[src/rtl/cdb_arbiter.sv]
// cdb_arbiter: round-robin arbiter for the common data bus.
// Grants up to NUM_CDB of NUM_REQ writeback requesters each cycle. The grant is
// combinational and doubles as the unit's advance signal. Granted packets are
// registered and broadcast on the CDB slots one cycle later.
// Optional feature macro: CDB_ARB_LDU_PRIO_EN gives the load unit (NUM_REQ-1)
// fixed top priority on slot 0, with round-robin over the remaining units.

package cdb_arbiter_pkg;

    typedef struct packed {
        logic        is_valid;
        logic [4:0]  rob_tag;
        logic [5:0]  dest_reg;
        logic [31:0] value;
    } writeback_packet_t;

    localparam int unsigned PKT_W = $bits(writeback_packet_t);

endpackage

module cdb_arbiter
    import cdb_arbiter_pkg::*;
#(
    parameter int unsigned NUM_REQ = 4,
    parameter int unsigned NUM_CDB = 2
) (
    input  logic                 clk,
    input  logic                 rst,
    input  logic                 flush,
    input  logic [PKT_W-1:0]     req_packet [NUM_REQ],
    output logic [NUM_REQ-1:0]   req_gnt,
    output logic [PKT_W-1:0]     cdb_packet [NUM_CDB]
);

`ifdef CDB_ARB_LDU_PRIO_EN
    localparam bit LDU_PRIO = 1'b1;
`else
    localparam bit LDU_PRIO = 1'b0;
`endif

    localparam int unsigned PTR_W   = (NUM_REQ > 1) ? $clog2(NUM_REQ) : 1;
    localparam int unsigned LDU_IDX = NUM_REQ - 1;
    // Number of indices that take part in round-robin rotation.
    localparam int unsigned RR_N    = LDU_PRIO ? (NUM_REQ - 1) : NUM_REQ;

    logic [PTR_W-1:0]   rr_ptr;
    logic [NUM_REQ-1:0] active;
    logic [NUM_REQ-1:0] gnt_raw;
    logic [NUM_CDB-1:0] slot_vld;
    logic [PTR_W-1:0]   slot_sel [NUM_CDB];
    logic               rr_any;
    logic [PTR_W-1:0]   rr_next;
    writeback_packet_t  nxt_pkt [NUM_CDB];

    // Extract the request bit of every unit result register.
    always_comb begin
        active = '0;
        for (int unsigned i = 0; i < NUM_REQ; i++) begin
            active[i] = req_packet[i][PKT_W-1];
        end
    end

    // Grant selection: optional load-unit slot, then circular scan from rr_ptr,
    // filling the lowest free slot with each granted index in scan order.
    always_comb begin
        logic [RR_N-1:0]   act_rr;
        logic [2*RR_N-1:0] rot;
        logic [PTR_W:0]    sum;
        logic [PTR_W:0]    nxt;
        logic [PTR_W-1:0]  idx;
        logic              placed;

        gnt_raw  = '0;
        slot_vld = '0;
        rr_any   = 1'b0;
        rr_next  = rr_ptr;
        sum      = '0;
        nxt      = '0;
        idx      = '0;
        placed   = 1'b0;
        for (int unsigned k = 0; k < NUM_CDB; k++) begin
            slot_sel[k] = '0;
        end

        if (LDU_PRIO && active[LDU_IDX]) begin
            gnt_raw[LDU_IDX] = 1'b1;
            slot_vld[0]      = 1'b1;
            slot_sel[0]      = PTR_W'(LDU_IDX);
        end

        // Rotating the request vector lets the scan use constant bit positions.
        act_rr = active[RR_N-1:0];
        rot    = {act_rr, act_rr} >> rr_ptr;

        for (int unsigned off = 0; off < RR_N; off++) begin
            sum = {1'b0, rr_ptr} + (PTR_W+1)'(off);
            if (sum >= (PTR_W+1)'(RR_N)) begin
                sum = sum - (PTR_W+1)'(RR_N);
            end
            idx = sum[PTR_W-1:0];
            if (rot[off] && !(&slot_vld)) begin
                gnt_raw[idx] = 1'b1;
                placed = 1'b0;
                for (int unsigned k = 0; k < NUM_CDB; k++) begin
                    if (!placed && !slot_vld[k]) begin
                        slot_vld[k] = 1'b1;
                        slot_sel[k] = idx;
                        placed      = 1'b1;
                    end
                end
                rr_any = 1'b1;
                nxt    = sum + (PTR_W+1)'(1);
                if (nxt >= (PTR_W+1)'(RR_N)) begin
                    rr_next = '0;
                end else begin
                    rr_next = nxt[PTR_W-1:0];
                end
            end
        end
    end

    // Grants are suppressed during reset and flush so no unit drops a packet.
    always_comb begin
        req_gnt = '0;
        if (rst && !flush) begin
            req_gnt = gnt_raw;
        end
    end

    // Build the next broadcast contents; unfilled or flushed slots are all-zero.
    always_comb begin
        for (int unsigned k = 0; k < NUM_CDB; k++) begin
            nxt_pkt[k] = '0;
            if (slot_vld[k] && !flush) begin
                nxt_pkt[k]          = writeback_packet_t'(req_packet[slot_sel[k]]);
                nxt_pkt[k].is_valid = 1'b1;
            end
        end
    end

    // Broadcast registers and round-robin pointer; pointer holds on flush or idle.
    always_ff @(posedge clk or negedge rst) begin
        if (!rst) begin
            rr_ptr <= '0;
            for (int unsigned k = 0; k < NUM_CDB; k++) begin
                cdb_packet[k] <= '0;
            end
        end else begin
            for (int unsigned k = 0; k < NUM_CDB; k++) begin
                cdb_packet[k] <= nxt_pkt[k];
            end
            if (!flush && rr_any) begin
                rr_ptr <= rr_next;
            end
        end
    end

    a_gnt_count: assert property (@(posedge clk) disable iff (!rst)
        $countones(req_gnt) <= NUM_CDB);

    a_gnt_only_active: assert property (@(posedge clk) disable iff (!rst)
        (req_gnt & ~active) == '0);

endmodule

[config.mk]
export PLATFORM = asap7
export DESIGN_NAME = cdb_arbiter
export DESIGN_NICKNAME = d
export VERILOG_FILES = /design/src/rtl/cdb_arbiter.sv
export SDC_FILE = /design/constraint.sdc
export NUM_CORES = 1
export LEC_CHECK = 0
export BUFFER_PORTS_ARGS = -buffer_cell BUFx2_ASAP7_75t_R
export CELL_PAD_IN_SITES_DETAIL_PLACEMENT = 0
export CELL_PAD_IN_SITES_GLOBAL_PLACEMENT = 1
export CORE_ASPECT_RATIO = 1.25
export CORE_MARGIN = 3
export CORE_UTILIZATION = 43
export CORNER = BC
export DETAILED_ROUTE_END_ITERATION = 6
export HOLD_SLACK_MARGIN = 12.0
export PLACE_DENSITY = 0.89
export SLEW_MARGIN = 20
export SYNTH_ARGS = -nofsm -noshare
export SYNTH_HDL_FRONTEND = slang
export SYNTH_SLANG_ARGS = --single-unit
export TNS_END_PERCENT = 50
[constraint.sdc]
# times in ps, capacitances in fF
create_clock -name clk -period 640 [get_ports clk]
set_input_delay 0 -clock clk [delete_from_list [all_inputs] [get_ports clk]]
set_output_delay 0 -clock clk [all_outputs]
set_load 3 [all_outputs]
==> impl_metrics.yaml <==
status:
  status: "complete, but fails checks"
  failed_checks: "negative hold slack"
worst_setup_path:
  cp-end-kind: "register"
  slowest_stage: "DFFASRHQNx1"
  rr_worst_depth: 10
  ff2ff_setup_slack_ps: 227
  critPathLaunchType: "register"
  cp_top_family: "buffers and inverters"
  regToRegEndpoint: "cdb_packet[29]$_DFF_PN0_"
  required_ps: 677
  cpPeakStageDelay_ps: 86
  worstPathMaxFanout: 86
  crit_chain: "INVx3 -> OA21x2 -> AO21x2 -> BUFx3 -> AND3x1 -> AO21x1 -> BUFx2 -> AO22x2 -> BUFx2 -> BUFx2"
  cpMostUsedCell: "BUFx2"
  crit_type: "register to register"
  worstPathArrival_ps: 450
  r2r_start: "rr_ptr[0]$_DFFE_PN0P_"
  critPathBufInv: 5
global_routing:
  grt_pass1_wl_mm: 5.29
  overflow: 0
  grt_pass1_vias: 9314
  grt_usage: 0.0928
  grt_max_degree: 87
clocking:
  cts_buffer_depth: 2
  clk_pin_slew_ps: 21
  ctsResizeCount: 0
  cts_buffers: 9
  cts.sinks: 90
  cts-root-buf: "BUFx4"
  insertion_delay_ps: 50
  cts_tree: "built"
  htree_levels: 3
timing:
  fmax_mhz: 2420
  slew-limit-headroom: 0.00505
  setup_viol_count_final: 0
  fin_tns_setup_ps: 0
  max_slew.worst_pin.slew_ps: 318
  rsz0062_at_grt: "no"
  hold_violations: 7
  fin_skew_ps: 3.50
  timing.final.ws_setup_ps: 227
  finalCritPeriodShare: 0.645
  whs_ps: -3.06
  period_needed_ps: 413
  final_max_slew_viol_count: 0
routing:
  drt_iter0_markers: 268
  route.m3.wl_mm: 1.97
  dr.pass1.iters: 5
  detail_route.vias_per_cell: 6.80
  route.detailed.drc: 0
  vias: 11800
  wirelength_mm: 4.04
  drtAntennaViolNets: 0
  wl_m2_mm: 1.15
  routedWlPerCell_um: 2.32
  routed-wl-m4_um: 563
synth:
  synth.avg_cell_area_um2: 0.127
  synth_flop_cell: "DFFASRHQNx1"
  synth-seq-cells: 90
  syn-cell-area_um2: 100
  synth_cell_types: 35
  synth_cells: 789
  synthArstFlopShare: 1.00
  synth-seq-area-share: 0.341
  yosysWarningCount: 1
floorplanning:
  io_pins: 271
  die_y_um: 23.0
  core-area_um2: 228
  rows: 62
  die_w_um: 19.6
  fp.dieArea_um2: 453
  initial_core_util: 0.439
job:
  maxCapViolCount: 0
worst_hold_path:
  min_to: "cdb_packet[10]$_DFF_PN0_"
  hold_path_depth: 5
  min_path_type: "input port to register"
  min_from: "req_packet[54]"
layout:
  area_growth_pct: 60.2
  drive_gt1_frac: 0.616
  nNetsFinal: 1788
  n_antenna_cell: 0
  fillCellCount: 1167
placement:
  pre_cts_ws_ps: 302
  hpwl_mm: 2.50
  place.gp.congestion: 0.554
  portBuffers: 270
pwr:
  power_density_nw_per_um2: 8910
  peakVddDrop_uv: 3680
  leakagePower_nw: 82.2
## worst max-delay path by stage
stage / startpoint / endpoint / slack (ps) / cells past startpoint
floorplan: rr_ptr[0]$_DFFE_PN0P_ / cdb_packet[0]$_DFF_PN0_ / 425 / 10
global placement: req_packet[43] / cdb_packet[27]$_DFF_PN0_ / 304 / 6
detailed placement: req_packet[43] / cdb_packet[32]$_DFF_PN0_ / 302 / 6
CTS: rr_ptr[1]$_DFFE_PN0P_ / cdb_packet[27]$_DFF_PN0_ / 287 / 7
global route: rr_ptr[0]$_DFFE_PN0P_ / cdb_packet[22]$_DFF_PN0_ / 249 / 10
finish: rr_ptr[0]$_DFFE_PN0P_ / cdb_packet[29]$_DFF_PN0_ / 227 / 10
## worst register-to-register path, stage by stage, from the launching register on
cell and delay (ps):
DFFASRHQNx1 86, INVx3 29, OA21x2 23, AO21x2 20, BUFx3 37, AND3x1 136
AO21x1 13, BUFx2 13, AO22x2 16, BUFx2 14, BUFx2 12
## stage by stage
stage	util	std cells	power, mW	instance area (um2)
floorplan	-	878	0.929	104
global placement	0.523	1186	1.04	119
detailed placement	0.523	1186	1.04	119
CTS	0.607	1444	1.27	138
global route	0.703	1738	1.47	160
finish	0.703	1738	1.43	160
## routing by layer
layer | vias up | global-route usage
M1 | 4412 | -
M2 | 6093 | 0.171
M3 | 1111 | 0.181
M4 | 202 | 0.0432
M5 | 2 | 0.0620
M6 | 0 | 0
M7 | - | 0
## cells by family after synthesis
logic type	share of synthesized area
compound gates	0.418
xor+xnor	0.00321
fa+ha+maj	0.00131
buf+inv	0.131
flops	0.341
other cells	0.000437
simple gates	0.105
## cell usage after synthesis (2+ instances only)
cell type      n  area [um2]
OAI21x1        4       0.467
NOR2x1         5       0.437
AND2x2         8       0.700
OR3x1          2       0.175
OA21x2         8       0.816
AND3x1        88        7.70
BUFx2         58        4.23
DFFASRHQNx1   90        34.1
NAND2x1        7       0.612
AO221x1        3       0.437
AO32x1         3       0.350
AO22x2        41        5.98
BUFx12f        2       0.525
OR2x2          2       0.175
OA211x2       95        11.1
AO22x1        45        5.90
BUFx6f        19        2.77
INVx1         95        4.16
NAND2x2        2       0.292
BUFx3         13        1.14
AO21x1       184        16.1
XNOR2x2        2       0.321
## report_power, final
part,total [mW],internal [mW],switching [mW],leakage (nW)
Sequential,0.293,0.259,0.0343,9.66
Combinational,1.01,0.551,0.458,71.4
Clock,0.124,0.0502,0.0741,1.11
## cell usage in the layout (no fill, tap or decap)
cell type / instances
DFFASRHQNx1: 90
AND2x2: 8
AO22x1: 45
OAI21x1: 4
BUFx6f: 1
BUFx4: 9
MAJx2: 1
AO32x1: 3
OR4x1: 1
OA21x2: 8
OA211x2: 95
NAND2x1: 7
AO222x2: 1
AO22x2: 41
OR3x1: 2
TIEHIx1: 90
BUFx3: 6
OR2x6: 1
BUFx8: 1
INVx2: 1
NAND2x2: 2
NOR2x1: 5
AND4x1: 1
INVx3: 3
AO21x1: 184
AO221x1: 3
XNOR2x2: 2
AND3x1: 88
AOI21x1: 1
INVx1: 95
OA222x2: 1
AOI22x1: 1
AO21x2: 1
BUFx16f: 2
OR2x2: 2
BUFx2: 808
## state kept, by name, summed over array words and instances, names as in the netlist
name        cells
cdb_packet     88
rr_ptr          2
## timing repair
action	in CTS	in global routing
setup buffers	0	0
hold buffers	242	292
hold endpoints to repair	110	89
## final cells by class
cell class	instances	area (um2)	area share
sequential	90	34.1	0.213
tap	124	3.62	0.0226
clock inverter	2	0.146	0.000910
inverter	97	4.29	0.0268
timing repair buffer	813	59.9	0.374
clock buffer	14	1.39	0.00865
multi-input combinational	508	52.8	0.329
tie	90	3.94	0.0246
Note: power is estimated with default switching activity, not from simulation.
